This run uses the ASAP7 PDK with modified .lib files. The gates' delay, capacitance and power values were changed, so the results differ from those of the original ASAP7. The other PDK files (.lef, .gds, wire RC) are unchanged.

### config.mk
export PLATFORM = asap7
export DESIGN_NAME = load_store_unit
export DESIGN_NICKNAME = d
export VERILOG_FILES = /design/src/rtl/load_store_unit.sv
export SDC_FILE = /design/constraint.sdc
export NUM_CORES = 1
export LEC_CHECK = 0
export BUFFER_PORTS_ARGS = -buffer_cell BUFx2_ASAP7_75t_R
export CAP_MARGIN = 15
export CORE_UTILIZATION = 52
export CORNER = WC
export CTS_BUF_LIST = BUFx8_ASAP7_75t_R
export DETAILED_ROUTE_END_ITERATION = 10
export PLACE_DENSITY = 0.81
export SLEW_MARGIN = 15
export SYNTH_ARGS = -nofsm -noshare
export SYNTH_HDL_FRONTEND = slang
export SYNTH_SLANG_ARGS = --single-unit
export WC_NLDM_LIB_FILES = /design/modified/asap7sc7p5t_AO_RVT_SS_nldm_211120.lib /design/modified/asap7sc7p5t_INVBUF_RVT_SS_nldm_220122.lib /design/modified/asap7sc7p5t_OA_RVT_SS_nldm_211120.lib /design/modified/asap7sc7p5t_SIMPLE_RVT_SS_nldm_211120.lib /design/modified/asap7sc7p5t_SEQ_RVT_SS_nldm_220123.lib
### constraint.sdc
# times in ps, capacitances in fF
create_clock -name clk_i -period 970 [get_ports clk_i]
set_clock_uncertainty 10 [all_clocks]
set_input_delay 145.5 -clock clk_i [delete_from_list [all_inputs] [get_ports clk_i]]
set_output_delay 145.5 -clock clk_i [all_outputs]
set_load 1 [all_outputs]
### src/rtl/load_store_unit.sv
// Byte-serial load/store sequencer: splits a byte/half/word access into single-byte memory beats.
// Build option LSU_ALIGN_CHECK_EN rejects misaligned half/word accesses instead of performing them bytewise.
module load_store_unit #(
  parameter int MEM_BYTES = 32
) (
  input  logic        clk_i,
  input  logic        rst_n_i,
  input  logic        req_i,
  input  logic        write_i,
  input  logic [1:0]  size_i,
  input  logic        unsigned_i,
  input  logic [31:0] addr_i,
  input  logic [31:0] wdata_i,
  output logic        busy_o,
  output logic        done_o,
  output logic        err_o,
  output logic [31:0] rdata_o,
  output logic [31:0] memAddr_o,
  output logic [31:0] memData_o,
  output logic        memRead_o,
  output logic        memWrite_o,
  input  logic [31:0] memData_i
);

  typedef enum logic [1:0] {IDLE, ACCESS, DONE} state_t;

  state_t      state, stateNext;
  logic [31:0] addrQ, wdataQ, bufQ, bufNext, loadResult, rdataQ;
  logic [1:0]  sizeQ, k, lastK;
  logic        writeQ, unsQ, errQ;
  logic        accept, reqErr, misalign;
  logic [2:0]  nBytes;
  logic [32:0] endAddr;
  logic [7:0]  beatByte;
  logic [23:0] unusedMemHi;

  assign unusedMemHi = memData_i[31:8];

  // Request validation; the 33-bit end address keeps a wrap past 2^32 visible.
  always_comb begin
    case (size_i)
      2'b00:   nBytes = 3'd1;
      2'b01:   nBytes = 3'd2;
      default: nBytes = 3'd4;
    endcase
    endAddr = {1'b0, addr_i} + {30'b0, nBytes};
`ifdef LSU_ALIGN_CHECK_EN
    misalign = ((size_i == 2'b01) && addr_i[0]) ||
               ((size_i == 2'b10) && (addr_i[1:0] != 2'b00));
`else
    misalign = 1'b0;
`endif
    reqErr = (size_i == 2'b11) || (endAddr > 33'(MEM_BYTES)) || misalign;
  end

  always_comb begin
    case (sizeQ)
      2'b00:   lastK = 2'd0;
      2'b01:   lastK = 2'd1;
      default: lastK = 2'd3;
    endcase
    beatByte = wdataQ[{k, 3'b000} +: 8];
    bufNext = bufQ;
    bufNext[{k, 3'b000} +: 8] = memData_i[7:0];
    case (sizeQ)
      2'b00:   loadResult = {{24{bufNext[7] & ~unsQ}}, bufNext[7:0]};
      2'b01:   loadResult = {{16{bufNext[15] & ~unsQ}}, bufNext[15:0]};
      default: loadResult = bufNext;
    endcase
  end

  always_comb begin
    stateNext  = state;
    accept     = 1'b0;
    memRead_o  = 1'b0;
    memWrite_o = 1'b0;
    memAddr_o  = 32'b0;
    memData_o  = 32'b0;
    case (state)
      ACCESS: begin
        memAddr_o  = addrQ + {30'b0, k};
        memRead_o  = ~writeQ;
        memWrite_o = writeQ;
        if (writeQ) memData_o = {24'b0, beatByte};
        if (k == lastK) stateNext = DONE;
      end
      default: begin
        // IDLE and DONE both accept; an unused encoding falls back to IDLE.
        stateNext = IDLE;
        if (req_i) begin
          accept    = 1'b1;
          stateNext = reqErr ? DONE : ACCESS;
        end
      end
    endcase
  end

  always_ff @(posedge clk_i or negedge rst_n_i) begin
    if (!rst_n_i) state <= IDLE;
    else          state <= stateNext;
  end

  always_ff @(posedge clk_i or negedge rst_n_i) begin
    if (!rst_n_i) begin
      addrQ  <= 32'b0;
      wdataQ <= 32'b0;
      sizeQ  <= 2'b0;
      writeQ <= 1'b0;
      unsQ   <= 1'b0;
      errQ   <= 1'b0;
      k      <= 2'b0;
      bufQ   <= 32'b0;
      rdataQ <= 32'b0;
    end else if (accept) begin
      addrQ  <= addr_i;
      wdataQ <= wdata_i;
      sizeQ  <= size_i;
      writeQ <= write_i;
      unsQ   <= unsigned_i;
      errQ   <= reqErr;
      k      <= 2'b0;
    end else if (state == ACCESS) begin
      k <= k + 2'd1;
      if (!writeQ) begin
        bufQ <= bufNext;
        if (k == lastK) rdataQ <= loadResult;
      end
    end
  end

  assign busy_o  = (state == ACCESS);
  assign done_o  = (state == DONE);
  assign err_o   = (state == DONE) && errQ;
  assign rdata_o = rdataQ;

endmodule

### asap7_excerpts/config.mk
# Some lines of asap7/config.mk
# The design's config.mk overrides what is set with ?=.
export DONT_USE_CELLS          = *x1p*_ASAP7* *xp*_ASAP7*
export DONT_USE_CELLS          += SDF* ICG*
export IO_PLACER_H             ?= M4
export IO_PLACER_V             ?= M5
export PLACE_DENSITY ?= 0.60
export MIN_ROUTING_LAYER       ?= M2
export MIN_CLK_ROUTING_LAYER   ?= M4
export MAX_ROUTING_LAYER       ?= M7
### asap7_excerpts/tech.lef
# Some lines of asap7/lef/asap7_tech_1x_201209.lef
LAYER M2
  TYPE ROUTING ;
  DIRECTION HORIZONTAL ;
  WIDTH 0.018 ;
  PITCH 0.045 0.036 ;
END M2
LAYER M3
  TYPE ROUTING ;
  DIRECTION VERTICAL ;
  PITCH 0.036 ;
  WIDTH 0.018 ;
END M3
LAYER M4
  TYPE ROUTING ;
  DIRECTION HORIZONTAL ;
  PITCH 0.048 ;
  WIDTH 0.024 ;
END M4
LAYER M5
  TYPE ROUTING ;
  DIRECTION VERTICAL ;
  PITCH 0.048 ;
  WIDTH 0.024 ;
END M5
LAYER M6
  TYPE ROUTING ;
  DIRECTION HORIZONTAL ;
  PITCH 0.064 ;
  WIDTH 0.032 ;
END M6
LAYER M7
  TYPE ROUTING ;
  DIRECTION VERTICAL ;
  PITCH 0.064 ;
  WIDTH 0.032 ;
  TYPE ROUTING ;
  DIRECTION VERTICAL ;
END M7
# Some lines of asap7/lef/asap7sc7p5t_28_R_1x_220121a.lef
SITE asap7sc7p5t
  CLASS CORE ;
  SIZE 0.054 BY 0.270 ;
END asap7sc7p5t
### asap7_excerpts/setRC.tcl
# Some lines of asap7/setRC.tcl
# kohm/um and fF/um, for estimates until the routed wires are extracted.
set_layer_rc -layer M2 -resistance 4.62311E-02 -capacitance 1.84542E-01
set_layer_rc -layer M3 -resistance 3.63251E-02 -capacitance 1.53955E-01
set_layer_rc -layer M4 -resistance 2.03083E-02 -capacitance 1.89434E-01
set_layer_rc -layer M5 -resistance 1.93005E-02 -capacitance 1.71593E-01
set_layer_rc -layer M6 -resistance 1.18619E-02 -capacitance 1.76146E-01
set_layer_rc -layer M7 -resistance 1.25311E-02 -capacitance 1.47030E-01
set_wire_rc -signal -resistance 3.23151E-02 -capacitance 1.73323E-01
set_wire_rc -clock -resistance 5.13971E-02 -capacitance 1.44549E-01
### asap7_excerpts/modified/cells.lib
/* modified .lib: these are not the original PDK's values */
/* Excerpt of the modified library that the flow read. Cells: for some kinds of gate, the type with
   the most instances after synthesis of run 1. It also covers part of the worst setup path after
   layout of run 1. Delay tables are given for some arcs of that path, cut to the rows and columns
   near its slews and loads. Where several tables fit an arc's edges, the slowest sets its delay;
   tables that set no delay on this path are left out. Further tables are examples, with their first
   few index points only. All files have the units and conditions of the first. Everything else is
   left out. */
/* /design/modified/asap7sc7p5t_AO_RVT_SS_nldm_211120.lib (modified) */
library (asap7sc7p5t_AO_RVT_SS_nldm_211120) {
  delay_model : table_lookup;
  capacitive_load_unit (1,ff);
  leakage_power_unit : "1pW";
  time_unit : "1ps";
  voltage_unit : "1V";
  nom_voltage : 0.63;
  lu_table_template (delay_template_7x7_x1) {
    variable_1 : input_net_transition;
    variable_2 : total_output_net_capacitance;
  }
  power_lut_template (power_template_7x7_x1) {
    variable_1 : input_transition_time;
    variable_2 : total_output_net_capacitance;
  }
  cell (AO21x1_ASAP7_75t_R) {
    area : 0.08748;
    leakage_power () {
      value : 1962.55;
    }
    pin (Y) {
      direction : output;
      function : "(A1 * A2) + (B)";
      max_capacitance : 46.08;
      timing () {
        related_pin : "A1";
        timing_sense : positive_unate;
        timing_type : combinational;
        cell_rise (delay_template_7x7_x1) {
          index_1 ("5, 10, 20");
          index_2 ("0.72, 1.44, 2.88");
          values ( \
            "30.4177, 36.8904, 48.8156", \
            "31.9743, 38.4508, 50.3743", \
            "34.9849, 41.4191, 53.3465" \
          );
        }
      }
      internal_power () {
        related_pin : "B";
        when : "(!A1 * !A2)";
        rise_power (power_template_7x7_x1) {
          index_1 ("5, 10, 20");
          index_2 ("0.72, 1.44, 2.88");
          values ( \
            "0.0924755, 0.0955091, 0.0978275", \
            "0.0897968, 0.0929478, 0.0954853", \
            "0.0848717, 0.0876597, 0.0908167" \
          );
        }
      }
    }
    pin (A1) {
      direction : input;
      capacitance : 0.648278;
      rise_capacitance : 0.648278;
      fall_capacitance : 0.638896;
    }
    pin (A2) {
      direction : input;
      capacitance : 0.665598;
      rise_capacitance : 0.665298;
      fall_capacitance : 0.665598;
    }
    pin (B) {
      direction : input;
      capacitance : 0.666718;
      rise_capacitance : 0.66193;
      fall_capacitance : 0.666718;
    }
  }
}
/* /design/modified/asap7sc7p5t_INVBUF_RVT_SS_nldm_220122.lib (modified) */
library (asap7sc7p5t_INVBUF_RVT_SS_nldm_211120) {
  lu_table_template (delay_template_7x7_x1) {
    variable_1 : input_net_transition;
    variable_2 : total_output_net_capacitance;
  }
  cell (BUFx2_ASAP7_75t_R) {
    area : 0.0729;
    leakage_power () {
      value : 2074.49;
    }
    pin (Y) {
      direction : output;
      function : "A";
      max_capacitance : 92.16;
      timing () {
        related_pin : "A";
        timing_sense : positive_unate;
        timing_type : combinational;
        cell_rise (delay_template_7x7_x1) {
          index_1 ("10, 20, 40");
          index_2 ("1.44, 2.88, 5.76");
          values ( \
            "20.7803, 24.9842, 32.5376", \
            "23.6186, 27.7846, 35.4235", \
            "28.9946, 33.1768, 40.8228" \
          );
        }
      }
    }
    pin (A) {
      direction : input;
      capacitance : 0.582475;
      rise_capacitance : 0.582475;
      fall_capacitance : 0.582331;
    }
  }
  cell (INVx1_ASAP7_75t_R) {
    area : 0.04374;
    leakage_power () {
      value : 756.659;
    }
    pin (Y) {
      direction : output;
      function : "!A";
      max_capacitance : 46.08;
      timing () {
        related_pin : "A";
        timing_sense : negative_unate;
        timing_type : combinational;
        cell_fall (delay_template_7x7_x1) {
          index_1 ("40, 80");
          index_2 ("2.88, 5.76");
          values ( \
            "24.5816, 35.3218", \
            "33.9014, 47.2349" \
          );
        }
      }
    }
    pin (A) {
      direction : input;
      capacitance : 0.549828;
      rise_capacitance : 0.549828;
      fall_capacitance : 0.549206;
    }
  }
}
/* /design/modified/asap7sc7p5t_OA_RVT_SS_nldm_211120.lib (modified) */
library (asap7sc7p5t_OA_RVT_SS_nldm_211120) {
  lu_table_template (delay_template_7x7_x1) {
    variable_1 : input_net_transition;
    variable_2 : total_output_net_capacitance;
  }
  cell (OA211x2_ASAP7_75t_R) {
    area : 0.11664;
    leakage_power () {
      value : 2334.51;
    }
    pin (Y) {
      direction : output;
      function : "(A1 * B * C) + (A2 * B * C)";
      max_capacitance : 92.16;
      timing () {
        related_pin : "A1";
        timing_sense : positive_unate;
        timing_type : combinational;
        cell_rise (delay_template_7x7_x1) {
          index_1 ("5, 10");
          index_2 ("1.44, 2.88, 5.76");
          values ( \
            "49.9407, 58.5531, 72.9695", \
            "51.7722, 60.3635, 74.7973" \
          );
        }
      }
    }
    pin (A1) {
      direction : input;
      capacitance : 0.470619;
      rise_capacitance : 0.468056;
      fall_capacitance : 0.470619;
    }
    pin (A2) {
      direction : input;
      capacitance : 0.500659;
      rise_capacitance : 0.500659;
      fall_capacitance : 0.500191;
    }
    pin (B) {
      direction : input;
      capacitance : 0.37954;
      rise_capacitance : 0.37954;
      fall_capacitance : 0.374332;
    }
    pin (C) {
      direction : input;
      capacitance : 0.390162;
      rise_capacitance : 0.390162;
      fall_capacitance : 0.383;
    }
  }
}
/* /design/modified/asap7sc7p5t_SIMPLE_RVT_SS_nldm_211120.lib (modified) */
library (asap7sc7p5t_SIMPLE_RVT_SS_nldm_211120) {
  lu_table_template (delay_template_7x7_x1) {
    variable_1 : input_net_transition;
    variable_2 : total_output_net_capacitance;
  }
  power_lut_template (power_template_7x7_x1) {
    variable_1 : input_transition_time;
    variable_2 : total_output_net_capacitance;
  }
  cell (AND2x2_ASAP7_75t_R) {
    area : 0.08748;
    leakage_power () {
      value : 2552.06;
    }
    pin (Y) {
      direction : output;
      function : "(A * B)";
      max_capacitance : 92.16;
      timing () {
        related_pin : "B";
        timing_sense : positive_unate;
        timing_type : combinational;
        cell_rise (delay_template_7x7_x1) {
          index_1 ("5, 10, 20");
          index_2 ("1.44, 2.88");
          values ( \
            "40.5958, 48.838", \
            "42.9812, 51.2202", \
            "47.6505, 55.8669" \
          );
        }
      }
    }
    pin (A) {
      direction : input;
      capacitance : 0.52357;
      rise_capacitance : 0.52357;
      fall_capacitance : 0.51147;
    }
    pin (B) {
      direction : input;
      capacitance : 0.573754;
      rise_capacitance : 0.573169;
      fall_capacitance : 0.573754;
    }
  }
  cell (FAx1_ASAP7_75t_R) {
    area : 0.20412;
    leakage_power () {
      value : 5978.07;
    }
    pin (CON) {
      direction : output;
      function : "(!A * !B) + (!A * !CI) + (!B * !CI)";
      max_capacitance : 46.08;
      timing () {
        related_pin : "CI";
        timing_sense : negative_unate;
        timing_type : combinational;
        when : "(!A * B)";
        cell_rise (delay_template_7x7_x1) {
          index_1 ("20, 40, 80");
          index_2 ("0.72, 1.44, 2.88");
          values ( \
            "25.2902, 32.8139, 47.5523", \
            "30.1456, 37.557, 52.4451", \
            "38.7093, 47.5124, 62.2418" \
          );
        }
      }
    }
    pin (SN) {
      direction : output;
      function : "(A * B * !CI) + (A * !B * CI) + (!A * B * CI) + (!A * !B * !CI)";
      max_capacitance : 46.08;
    }
    pin (A) {
      direction : input;
      capacitance : 2.0177;
      rise_capacitance : 2.0177;
      fall_capacitance : 2.01374;
    }
    pin (B) {
      direction : input;
      capacitance : 2.20772;
      rise_capacitance : 2.2065;
      fall_capacitance : 2.20772;
    }
    pin (CI) {
      direction : input;
      capacitance : 1.67532;
      rise_capacitance : 1.6698;
      fall_capacitance : 1.67532;
    }
  }
  cell (NAND2x1_ASAP7_75t_R) {
    area : 0.08748;
    leakage_power () {
      value : 1397.26;
    }
    pin (Y) {
      direction : output;
      function : "(!A) + (!B)";
      max_capacitance : 46.08;
      timing () {
        related_pin : "A";
        timing_sense : negative_unate;
        timing_type : combinational;
        cell_rise (delay_template_7x7_x1) {
          index_1 ("5, 10");
          index_2 ("0.72, 1.44");
          values ( \
            "20.8328, 27.4385", \
            "23.1211, 29.7836" \
          );
        }
      }
    }
    pin (A) {
      direction : input;
      capacitance : 1.12838;
      rise_capacitance : 1.12838;
      fall_capacitance : 1.08875;
    }
    pin (B) {
      direction : input;
      capacitance : 1.12782;
      rise_capacitance : 1.12771;
      fall_capacitance : 1.12782;
    }
  }
  cell (NOR2x1_ASAP7_75t_R) {
    area : 0.08748;
    leakage_power () {
      value : 1393.11;
    }
    pin (Y) {
      direction : output;
      function : "(!A * !B)";
      max_capacitance : 46.08;
      timing () {
        related_pin : "A";
        timing_sense : negative_unate;
        timing_type : combinational;
        cell_rise (delay_template_7x7_x1) {
          index_1 ("5, 10, 20");
          index_2 ("0.72, 1.44, 2.88");
          values ( \
            "13.6658, 18.2229, 27.2376", \
            "15.2653, 19.8562, 28.9079", \
            "18.0342, 22.6594, 31.7662" \
          );
        }
      }
      internal_power () {
        related_pin : "B";
        rise_power (power_template_7x7_x1) {
          index_1 ("5, 10, 20");
          index_2 ("0.72, 1.44");
          values ( \
            "0.161157, 0.163502", \
            "0.156836, 0.159649", \
            "0.15335, 0.155639" \
          );
        }
      }
    }
    pin (A) {
      direction : input;
      capacitance : 0.902597;
      rise_capacitance : 0.876568;
      fall_capacitance : 0.902597;
    }
    pin (B) {
      direction : input;
      capacitance : 0.917428;
      rise_capacitance : 0.917428;
      fall_capacitance : 0.915774;
    }
  }
  cell (OR3x1_ASAP7_75t_R) {
    area : 0.08748;
    leakage_power () {
      value : 1814.63;
    }
    pin (Y) {
      direction : output;
      function : "(A) + (B) + (C)";
      max_capacitance : 46.08;
    }
    pin (A) {
      direction : input;
      capacitance : 0.571146;
      rise_capacitance : 0.571146;
      fall_capacitance : 0.570377;
    }
    pin (B) {
      direction : input;
      capacitance : 0.531339;
      rise_capacitance : 0.524481;
      fall_capacitance : 0.531339;
    }
    pin (C) {
      direction : input;
      capacitance : 0.531881;
      rise_capacitance : 0.52259;
      fall_capacitance : 0.531881;
    }
  }
  cell (OR5x1_ASAP7_75t_R) {
    area : 0.11664;
    pin (Y) {
      direction : output;
      function : "(A) + (B) + (C) + (D) + (E)";
      max_capacitance : 46.08;
      timing () {
        related_pin : "D";
        timing_sense : positive_unate;
        timing_type : combinational;
        cell_fall (delay_template_7x7_x1) {
          index_1 ("20, 40");
          index_2 ("1.44, 2.88");
          values ( \
            "74.9242, 85.4422", \
            "78.013, 88.5238" \
          );
        }
      }
    }
    pin (A) {
      direction : input;
      capacitance : 0.50238;
      rise_capacitance : 0.50238;
      fall_capacitance : 0.500215;
    }
    pin (B) {
      direction : input;
      capacitance : 0.452129;
      rise_capacitance : 0.445643;
      fall_capacitance : 0.452129;
    }
    pin (C) {
      direction : input;
      capacitance : 0.450522;
      rise_capacitance : 0.442079;
      fall_capacitance : 0.450522;
    }
    pin (D) {
      direction : input;
      capacitance : 0.451853;
      rise_capacitance : 0.441908;
      fall_capacitance : 0.451853;
    }
    pin (E) {
      direction : input;
      capacitance : 0.490537;
      rise_capacitance : 0.479564;
      fall_capacitance : 0.490537;
    }
  }
  cell (TIEHIx1_ASAP7_75t_R) {
    area : 0.04374;
    leakage_power () {
      value : 1.89591;
    }
    pin (H) {
      direction : output;
      function : "1";
    }
  }
  cell (XOR2x2_ASAP7_75t_R) {
    area : 0.16038;
    leakage_power () {
      value : 3521.94;
    }
    pin (Y) {
      direction : output;
      function : "(A * !B) + (!A * B)";
      max_capacitance : 92.16;
      timing () {
        related_pin : "B";
        timing_sense : negative_unate;
        timing_type : combinational;
        when : "A";
        cell_rise (delay_template_7x7_x1) {
          index_1 ("20, 40");
          index_2 ("1.44, 2.88, 5.76");
          values ( \
            "55.4234, 61.6458, 72.3575", \
            "62.3306, 68.5359, 79.2655" \
          );
        }
      }
    }
    pin (A) {
      direction : input;
      capacitance : 1.07601;
      rise_capacitance : 0.995054;
      fall_capacitance : 1.07601;
    }
    pin (B) {
      direction : input;
      capacitance : 1.14447;
      rise_capacitance : 1.14447;
      fall_capacitance : 1.1343;
    }
  }
}
/* /design/modified/asap7sc7p5t_SEQ_RVT_SS_nldm_220123.lib (modified) */
library (asap7sc7p5t_SEQ_RVT_SS_nldm_220123) {
  lu_table_template (delay_template_7x7) {
    variable_1 : input_net_transition;
    variable_2 : total_output_net_capacitance;
  }
  power_lut_template (passive_power_template_7x1) {
    variable_1 : input_transition_time;
  }
  cell (DFFASRHQNx1_ASAP7_75t_R) {
    area : 0.37908;
    leakage_power () {
      value : 5886.45;
    }
    pin (QN) {
      direction : output;
      function : "IQN";
      max_capacitance : 46.08;
      timing () {
        related_pin : "CLK";
        timing_sense : non_unate;
        timing_type : rising_edge;
        cell_fall (delay_template_7x7) {
          index_1 ("10, 20, 40");
          index_2 ("0.72, 1.44, 2.88");
          values ( \
            "113.405, 126.341, 145.935", \
            "118.513, 131.417, 151.018", \
            "128.042, 140.945, 160.559" \
          );
        }
      }
    }
    pin (CLK) {
      direction : input;
      capacitance : 0.438322;
      rise_capacitance : 0.438322;
      fall_capacitance : 0.43773;
      internal_power () {
        when : "(!D * !RESETN * !SETN * !QN)";
        rise_power (passive_power_template_7x1) {
          index_1 ("5, 10, 20");
          values ( \
            "0.225004, 0.223338, 0.220698" \
          );
        }
      }
    }
    pin (D) {
      direction : input;
      capacitance : 0.533089;
      rise_capacitance : 0.533089;
      fall_capacitance : 0.52691;
    }
    pin (RESETN) {
      direction : input;
      capacitance : 0.711065;
      rise_capacitance : 0.711065;
      fall_capacitance : 0.708077;
    }
    pin (SETN) {
      direction : input;
      capacitance : 1.03667;
      rise_capacitance : 1.03667;
      fall_capacitance : 1.03616;
    }
    ff (IQN,IQNN) {
      clear : "!SETN";
      clocked_on : "CLK";
      next_state : "!D";
      preset : "!RESETN";
    }
  }
}
# results with the modified .lib
# The excerpt's cells in the synthesized netlist of run 1
[synth_cell_usage]
columns = ["cell", "count", "area_um2"]
rows = [
  ["DFFASRHQNx1", 137, 51.934],
  ["AO21x1", 90, 7.873],
  ["NOR2x1", 73, 6.386],
  ["BUFx2", 71, 5.176],
  ["NAND2x1", 63, 5.511],
  ["INVx1", 61, 2.668],
  ["AND2x2", 60, 5.249],
  ["OA211x2", 43, 5.016],
  ["OR3x1", 22, 1.925],
  ["XOR2x2", 17, 2.726],
  ["OR5x1", 5, 0.583],
  ["FAx1", 1, 0.204],
  ["TIEHIx1", 1, 0.044],
  ["other types (24)", 214, 24.159],
  ["total", 858, 119.454],
]

# Slew, load and delay along the final worst setup path of run 1
# With extracted wires. A load is pins plus wire; the timer also models wire resistance, so a delay can differ from the table's value at that load.
[layout_path_start]
path_type = "flip-flop to output port"
launch_clk_at_ps = 74.7
[layout_arcs]
columns = ["cell", "arc", "edges", "input_wire_delay_ps", "input_slew_ps", "fanout", "load_cap_fF", "cell_delay_ps", "out_arrival_ps"]
rows = [
  ["DFFASRHQNx1", "CLK to QN", "rise to fall", 0.0, 18.7, 2, 1.22, 126.7, 201.5],
  ["OR2x2", "B to Y", "fall to fall", 0.1, 57.0, 1, 1.95, 48.0, 249.5],
  ["FAx1", "CI to CON", "fall to rise", 0.2, 20.0, 2, 1.68, 35.2, 284.9],
  ["INVx1", "A to Y", "rise to fall", 0.2, 69.9, 5, 3.98, 36.2, 321.3],
  ["OR5x1", "E to Y", "fall to fall", 0.3, 43.3, 2, 1.72, 81.2, 402.9],
  ["OR5x1", "D to Y", "fall to fall", 0.2, 36.1, 2, 2.18, 82.6, 485.8],
  ["OR5x1", "E to Y", "fall to fall", 0.4, 41.7, 2, 1.33, 78.0, 564.2],
  ["OR5x2", "A to Y", "fall to fall", 0.1, 32.3, 1, 1.34, 74.1, 638.4],
  ["BUFx6f", "A to Y", "fall to fall", 0.1, 30.6, 12, 10.76, 31.3, 669.9],
  ["XOR2x2", "B to Y", "fall to rise", 1.8, 22.5, 1, 0.72, 53.2, 724.8],
  ["AND2x2", "B to Y", "rise to rise", 0.1, 18.6, 1, 0.60, 42.2, 767.1],
  ["BUFx2", "A to Y", "rise to rise", 0.0, 26.2, 1, 1.17, 24.5, 791.6],
]
[layout_capture]
t_arrival_ps = 791.7
t_required_ps = 814.5
path_slack_ps = 22.8

# results with the modified .lib
==> key figures, run 1 <==
Yosys
  – Post-synth ARST share: 100%
  – Gate Count Post-Synth: 858
  – Syn_area_per_cell: 0.139 um2
  – Netlist cell types: 37
  – #FFs+latches synth: 137
  – Mapped cell area: 119 um2
  – Sequential area share after synthesis: 43.5%
  – Yosys warning total: 1
  – Ys flop type: DFFASRHQNx1

Timing
  – Period minus WS final: 947 ps
  – Setup TNS: 0 ps
  – Fmax: 1.06 GHz
  – Slew @ Worst Pin: 242 ps
  – Final Hold Vio Count: 0
  – Max transition margin: 24.5%
  – Setup Viol. Count Final: 0
  – Tcrit/Tclk final: 97.6%
  – Fin. max-slew vios: 0
  – Unrepaired setup endpoints after global routing: false

GRT
  – Vias in the first global route: around 8000
  – Largest net degree at the start of global routing: 82
  – Total global-route track usage: 10.2%
  – First-pass GRT wire length: 3.94 mm
  – Grt ovf: 0

Route
  – Final ANT Viol Nets: 0
  – M2 WL: 861 um
  – Via count: 8650
  – Final wirelength: 2.47 mm
  – Vias per cell: 6.86
  – DR WL M3: 1.24 mm
  – WL per Instance: 1.96 um
  – M4 wire length: roughly 280 um
  – # DRC: 0
  – DR pass1 iterations: 4
  – Initial DRC count: 284

Critical path
  – Worst setup EP type: primary output
  – Peak fanout along the critical path: 12
  – CP required: 815 ps
  – Worst Path Arrival: slightly below 800 ps
  – Worst reg2reg path startpoint: state[0]$_DFFE_PN0P_
  – Crit Path Class: flip-flop to primary output
  – R2r worst-path depth: 8
  – Crit Reg-Reg Endpoint: rdata_o[23]$_DFFE_PN0P_
  – Flop2flop setup slack: 128 ps
  – Setup crit start kind: flip-flop

Final layout
  – Layout net count: around 1200
  – Fillers: 1242
  – Share of cells above drive strength 1: 35.0%
  – ANT cells: 0
  – Synth-to-Final Area Change: 19.3%

Floorplanning
  – Die H: ~17 um
  – Num rows: 55
  – Starting density of the core: 53.2%
  – Num ports: 204
  – Die width: 17.2 um
  – Core area: 225 um2
  – DIE AREA: 294 um2

Clock network
  – CTS tree: done
  – Clk sinks: approximately 140
  – Clock Tree Buf Depth: 2
  – # hold bufs at CTS: 0
  – Reg clk slew, reported paths: between 20 and 25 ps
  – TritonCTS buffer count: 17
  – Root buffer cell: BUFx8
  – Skew-Pair Late Insertion Delay: around 75 ps
  – H-Tree Depth: 4

Hold path
  – Worst hold path type: input pin to async pin

Power
  – Static leakage: 1870 nW
  – Total power: between 200 and 300 uW
  – Maximum vdd drop: 898 uV
  – Pwr/cell area: 1950 mW/mm2

Placement
  – Final HPWL DP: 1.82 mm
  – Routability cong.: 0.559
  – Port bufs: 155

Job
  – Max Cap Viol: 0

Outcome
  – Outcome: finished clean
-- placed cells by master (no fill, tap or decap), types with 20 or more instances in the layout --
master	netlist	final
AO21x1	90	89
NAND2x1	63	63
OA21x2	39	39
TIELOx1	1	24
OAI21x1	20	20
DFFASRHQNx1	137	137
AND3x1	33	33
BUFx2	71	165
NOR2x1	73	73
TIEHIx1	1	137
OR3x1	22	22
OA211x2	43	43
INVx1	61	61
BUFx8	0	21
AND2x2	60	60
AOI21x1	48	48
-- power by group --
part / leakage (nW) / internal (mW) / switching [mW] / total (mW)
registers: 512 / 0.115 / 0.00659 / 0.122
logic: 1270 / 0.0187 / 0.0222 / 0.0422
clock network: 90.0 / 0.0613 / 0.0521 / 0.113
total: 1870 / 0.195 / 0.0810 / 0.278
-- metal layers --
metal  global-route usage, %  up-vias  part of all wire (%)
M7                         0        -                     0
M6                         0        0                     0
M5                      3.12        0                   4.0
M4                      3.74      122                    11
M3                      20.3      599                    50
M2                      23.0     4633                    35
M1                         -     3296                     -
-- synth_stat cells (all sizes together), types with 2 or more instances --
| cell | number | area, um2 |
|---|---|---|
| OAI22 | 2 | 0.292 |
| AO21 | 90 | 7.87 |
| XOR2 | 17 | 2.73 |
| BUF | 71 | 5.18 |
| NAND3 | 2 | 0.321 |
| OR2 | 17 | 1.49 |
| OR3 | 22 | 1.92 |
| OR4 | 8 | 0.816 |
| OAI21 | 20 | 2.33 |
| OA21 | 39 | 3.98 |
| OA31 | 3 | 0.656 |
| INV | 61 | 2.67 |
| AND4 | 16 | 1.72 |
| AND2 | 61 | 5.39 |
| NOR3 | 3 | 0.481 |
| NOR2 | 74 | 6.53 |
| AND5 | 6 | 0.875 |
| AOI21 | 48 | 5.60 |
| NAND2 | 63 | 5.51 |
| XNOR2 | 7 | 1.14 |
| AOI211 | 3 | 0.525 |
| DFFASRHQN | 137 | 51.9 |
| AND3 | 33 | 2.89 |
| OR5 | 5 | 0.583 |
| OA211 | 43 | 5.02 |
-- stage by stage --
| step | cells | hold WS [ps] | setup slack (ps) | instance area (um2) | utilization, % |
|---|---|---|---|---|---|
| after floorplan | 1017 | 96.5 | 19.3 | 126 | - |
| after global placement | 1224 | 109 | 35.1 | 137 | 60.9 |
| after detailed placement | 1224 | 111 | 26.2 | 137 | 60.9 |
| after CTS | 1258 | 76.6 | 14.8 | 142 | 63.2 |
| after global routing | 1261 | 31.4 | 4.24 | 143 | 63.5 |
| final | 1261 | 36.1 | 22.8 | 143 | 63.5 |
-- worst max-delay path: stages, from the launching register on --
cell and delay (ps):
DFFASRHQNx1 127, OR2x2 48, FAx1 35, INVx1 36, OR5x1 81, OR5x1 83
OR5x1 78, OR5x2 74, BUFx6f 31, XOR2x2 53, AND2x2 42, BUFx2 24
-- how the worst max path moves through the flow --
stage                                    start             to  slack (ps)  cells after the start
after floorplan               k[0]$_DFFE_PN0P_  memAddr_o[23]          19                     12
after global placement    addrQ[0]$_DFFE_PN0P_  memAddr_o[23]          35                     10
after detailed placement  addrQ[0]$_DFFE_PN0P_  memAddr_o[23]          26                     10
after CTS                 addrQ[0]$_DFFE_PN0P_  memAddr_o[23]          15                     11
after global routing      addrQ[0]$_DFFE_PN0P_  memAddr_o[23]           4                     11
final                     addrQ[0]$_DFFE_PN0P_  memAddr_o[23]          23                     11
-- timing repair --
| action | in CTS | in global routing |
|---|---|---|
| endpoints found under the setup margin | 8 | 2 |
| pin swaps | 2 | 0 |
| setup buffers | 2 | 1 |
| gates resized for setup | 1 | 0 |
-- state kept, by name, indices dropped and copies added (netlist names) --
register,flops
k,2
state,2
rdata_o,32
bufQ,32
writeQ,1
wdataQ,32
sizeQ,2
addrQ,32
errQ,1
unsQ,1
-- cell families after synthesis --
family / count (synthesis) / synth area share (%)
and+or+nand+nor: 310 / 23.9
AOI/OAI and AO/OA: 252 / 22.6
DFF: 137 / 43.5
buffers and inverters: 132 / 6.57
xor gates and xnor gates: 24 / 3.23
other: 2 / 0.0732
adders and majority gates: 1 / 0.171
-- area by class of cell --
cell class                      count  area (um2)  share of cell area [%]
Clock buffer                       21        3.67                    2.58
Sequential cell                   137        51.9                    36.4
Inverter                           61        2.68                    1.88
Multi-Input combinational cell    587        59.6                    41.8
Clock inverter                     11        1.06                   0.747
Timing Repair Buffer              173        13.3                    9.34
Tie cell                          161        7.04                    4.94
Tap cell                          110        3.21                    2.25
Note: power is estimated with default switching activity, not from simulation.
==> run 2: changes to the inputs <==
--- a/config.mk
+++ b/config.mk
@@ -7,11 +7,13 @@
 export LEC_CHECK = 0
 export BUFFER_PORTS_ARGS = -buffer_cell BUFx2_ASAP7_75t_R
 export CAP_MARGIN = 15
-export CORE_UTILIZATION = 52
+export CELL_PAD_IN_SITES_DETAIL_PLACEMENT = 0
+export CELL_PAD_IN_SITES_GLOBAL_PLACEMENT = 1
+export CORE_UTILIZATION = 41
 export CORNER = WC
 export CTS_BUF_LIST = BUFx8_ASAP7_75t_R
 export DETAILED_ROUTE_END_ITERATION = 10
-export PLACE_DENSITY = 0.81
+export PLACE_DENSITY = 0.82
 export SLEW_MARGIN = 15
 export SYNTH_ARGS = -nofsm -noshare
 export SYNTH_HDL_FRONTEND = slang
# results with the modified .lib
==> run 2 against run 1 <==
Net effect: count of clock-buffer cells in the layout down 3; register-to-register slack better by 6 ps; sequential power about the same; highest routed layer unchanged.
==> key figures, run 2 (synthesis gave the netlist of run 1 again) <==
Outcome
  – Outcome: finished clean

Clock network
  – Reg clk slew, reported paths: 22 ps
  – Root buffer cell: BUFx8
  – Skew-Pair Late Insertion Delay: 72 ps
  – Clock Tree Buf Depth: 2
  – CTS tree: done
  – H-Tree Depth: 4
  – TritonCTS buffer count: 17
  – # hold bufs at CTS: 0
  – Clk sinks: 137

Final layout
  – Leading cell types in the layout, fill and taps excluded: 170 x BUFx2, 137 x DFFASRHQNx1, 137 x TIEHIx1
  – ANT cells: 0
  – Share of cells above drive strength 1: 35.2%
  – Layout net count: 1246
  – Finished Core Util: about half
  – Final instance count without filler cells: 1279
  – Fillers: about 1600
  – Multi-input gate area: ~60 um2
  – Register area: roughly 52 um2
  – Synth-to-Final Area Change: 19.8%
  – Commonest non-fill, non-tap cell in the layout: BUFx2

Critical path
  – CP required: 815 ps
  – Worst reg2reg path startpoint: state[1]$_DFFE_PN0P_
  – Slowest-stage cell, CP: DFFASRHQNx1
  – Crit Reg-Reg Endpoint: rdata_o[31]$_DFFE_PN0P_
  – Crit Path Class: flip-flop to primary output
  – Peak fanout along the critical path: 12
  – Flop2flop setup slack: 134 ps
  – Worst Path Arrival: 787 ps
  – Delay-heaviest family, CP: simple AND/OR/NAND/NOR gates
  – Critical path's most frequent cell: OR5x1
  – Setup crit start kind: flip-flop
  – Worst setup EP type: primary output
  – Crit path depth: 11
  – R2r worst-path depth: 7
  – CP cell instances: OR2x2 > FAx1 > INVx2 > OR5x1 > OR5x1 > OR5x1 > OR5x2 > BUFx6f > XOR2x2 > AND2x2 > BUFx2
  – CP peak stage delay: 128 ps
  – Worst Setup EP: memAddr_o[23]
  – Beginning of the critical path: addrQ[0]$_DFFE_PN0P_
  – CP bufs+invs: 3

Floorplanning
  – Starting density of the core: a little over two fifths
  – Core area: ~280 um2
  – Num rows: 62
  – DIE AREA: 364 um2
  – Num ports: between 200 and 250
  – Die width: roughly 19 um
  – Die H: 19.1 um

Timing
  – Slew @ Worst Pin: 251 ps
  – Tcrit/Tclk final: 97.1%
  – Fmax: around 1.1 GHz
  – Max transition margin: 21.5%
  – Period minus WS final: about 940 ps
  – Unrepaired setup endpoints after global routing: false
  – Setup Viol. Count Final: 0
  – Final setup margin: between 20 and 30 ps
  – Final Hold Vio Count: 0
  – Setup TNS: 0 ps
  – Fin. max-slew vios: 0

Placement
  – Placed insts: 1241
  – Final HPWL DP: 1.85 mm
  – Port bufs: about 160
  – Routability cong.: between 0.5 and 0.6
  – Placement Setup Slack: roughly 37 ps

Hold path
  – Worst hold path type: input pin to async pin

Route
  – Final wirelength: roughly 2.5 mm
  – Via count: about 8600
  – Max layer used: M5
  – DR pass1 iterations: 4
  – # DRC: 0
  – Initial DRC count: approximately 140
  – Final ANT Viol Nets: 0
  – M4 wire length: 260 um
  – WL per Instance: about 2.0 um
  – Vias per cell: 6.72
  – M2 WL: 965 um
  – DR WL M3: 1.19 mm

Power
  – Switching Share: 30.5%
  – Static leakage: 1870 nW
  – Seq pwr share: 44.5%
  – Switching pwr: 83.9 uW
  – Clock power frac: 40.2%
  – Combinational group share of total power: 15.2%
  – Total power: ~270 uW
  – Maximum vdd drop: 990 uV
  – Cell Int Power: around 190 uW
  – Pwr/cell area: 1920 mW/mm2

Job
  – Max Cap Viol: 0

GRT
  – Total global-route track usage: around 8.5%
  – Vias in the first global route: 7919
  – Grt ovf: 0
  – First-pass GRT wire length: approximately 4.0 mm
  – Largest net degree at the start of global routing: 86
[run 2: metrics by stage]
| stage | hold slack, ps | instance area (um2) |
|---|---|---|
| 2_1_floorplan | 96.5 | 126 |
| 3_3_place_gp | 109 | 137 |
| 3_5_place_dp | 111 | 137 |
| 4_1_cts | 68.5 | 143 |
| 5_1_grt | 44.9 | 143 |
| 6_report | 47.5 | 143 |
[run 2: how the worst min path moves through the flow]
stage / from / to / slack [ps] / depth (start not counted)
floorplan: rst_n_i / addrQ[0]$_DFFE_PN0P_ / 97 / 0
global placement: bufQ[28]$_DFFE_PN0P_ / bufQ[28]$_DFFE_PN0P_ / 109 / 1
detailed placement: bufQ[27]$_DFFE_PN0P_ / bufQ[27]$_DFFE_PN0P_ / 111 / 1
CTS: rst_n_i / addrQ[15]$_DFFE_PN0P_ / 69 / 1
global route: rst_n_i / addrQ[15]$_DFFE_PN0P_ / 45 / 1
finish: rst_n_i / addrQ[12]$_DFFE_PN0P_ / 48 / 1
[run 2: routing by layer]
metal,vias to the layer above,global-route usage (%)
M6,0,0
M2,4716,19.5
M4,104,3.56
M3,477,16.2
M7,-,0
M1,3304,-
M5,0,2.50
[run 2: cell type report]
type	instances	area share (%)
clock buffers	18	2.20
clock inverters	14	1.14
inverters	61	1.88
multi-input cells	587	41.6
flip-flops and latches	137	36.3
well taps	124	2.53
tie cells	161	4.92
repair buffers	177	9.41
[run 2: repair_timing]
action,CTS,global route
pin swaps,1,1
setup endpoints to repair,7,6
gates resized for setup,1,1
endpoints found under the hold margin,0,0
setup buffers,3,2
[run 2: worst reg2reg max path: stages (launching register included)]
cell and delay (ps):
DFFASRHQNx1 165, NAND2x1 55, BUFx2 47, INVx1 66, AND3x1 110, AND2x2 149, OA211x2 152, AOI21x1 29
[run 2: power by group through the flow]
stage	clock [mW]	combinational (mW)	sequential (mW)
after global placement	0	0.0410	0.124
after global routing	0.117	0.0443	0.123
after CTS	0.112	0.0414	0.122
after detailed placement	0	0.0412	0.124
after floorplan	0	0.0306	0.123
final	0.110	0.0419	0.122
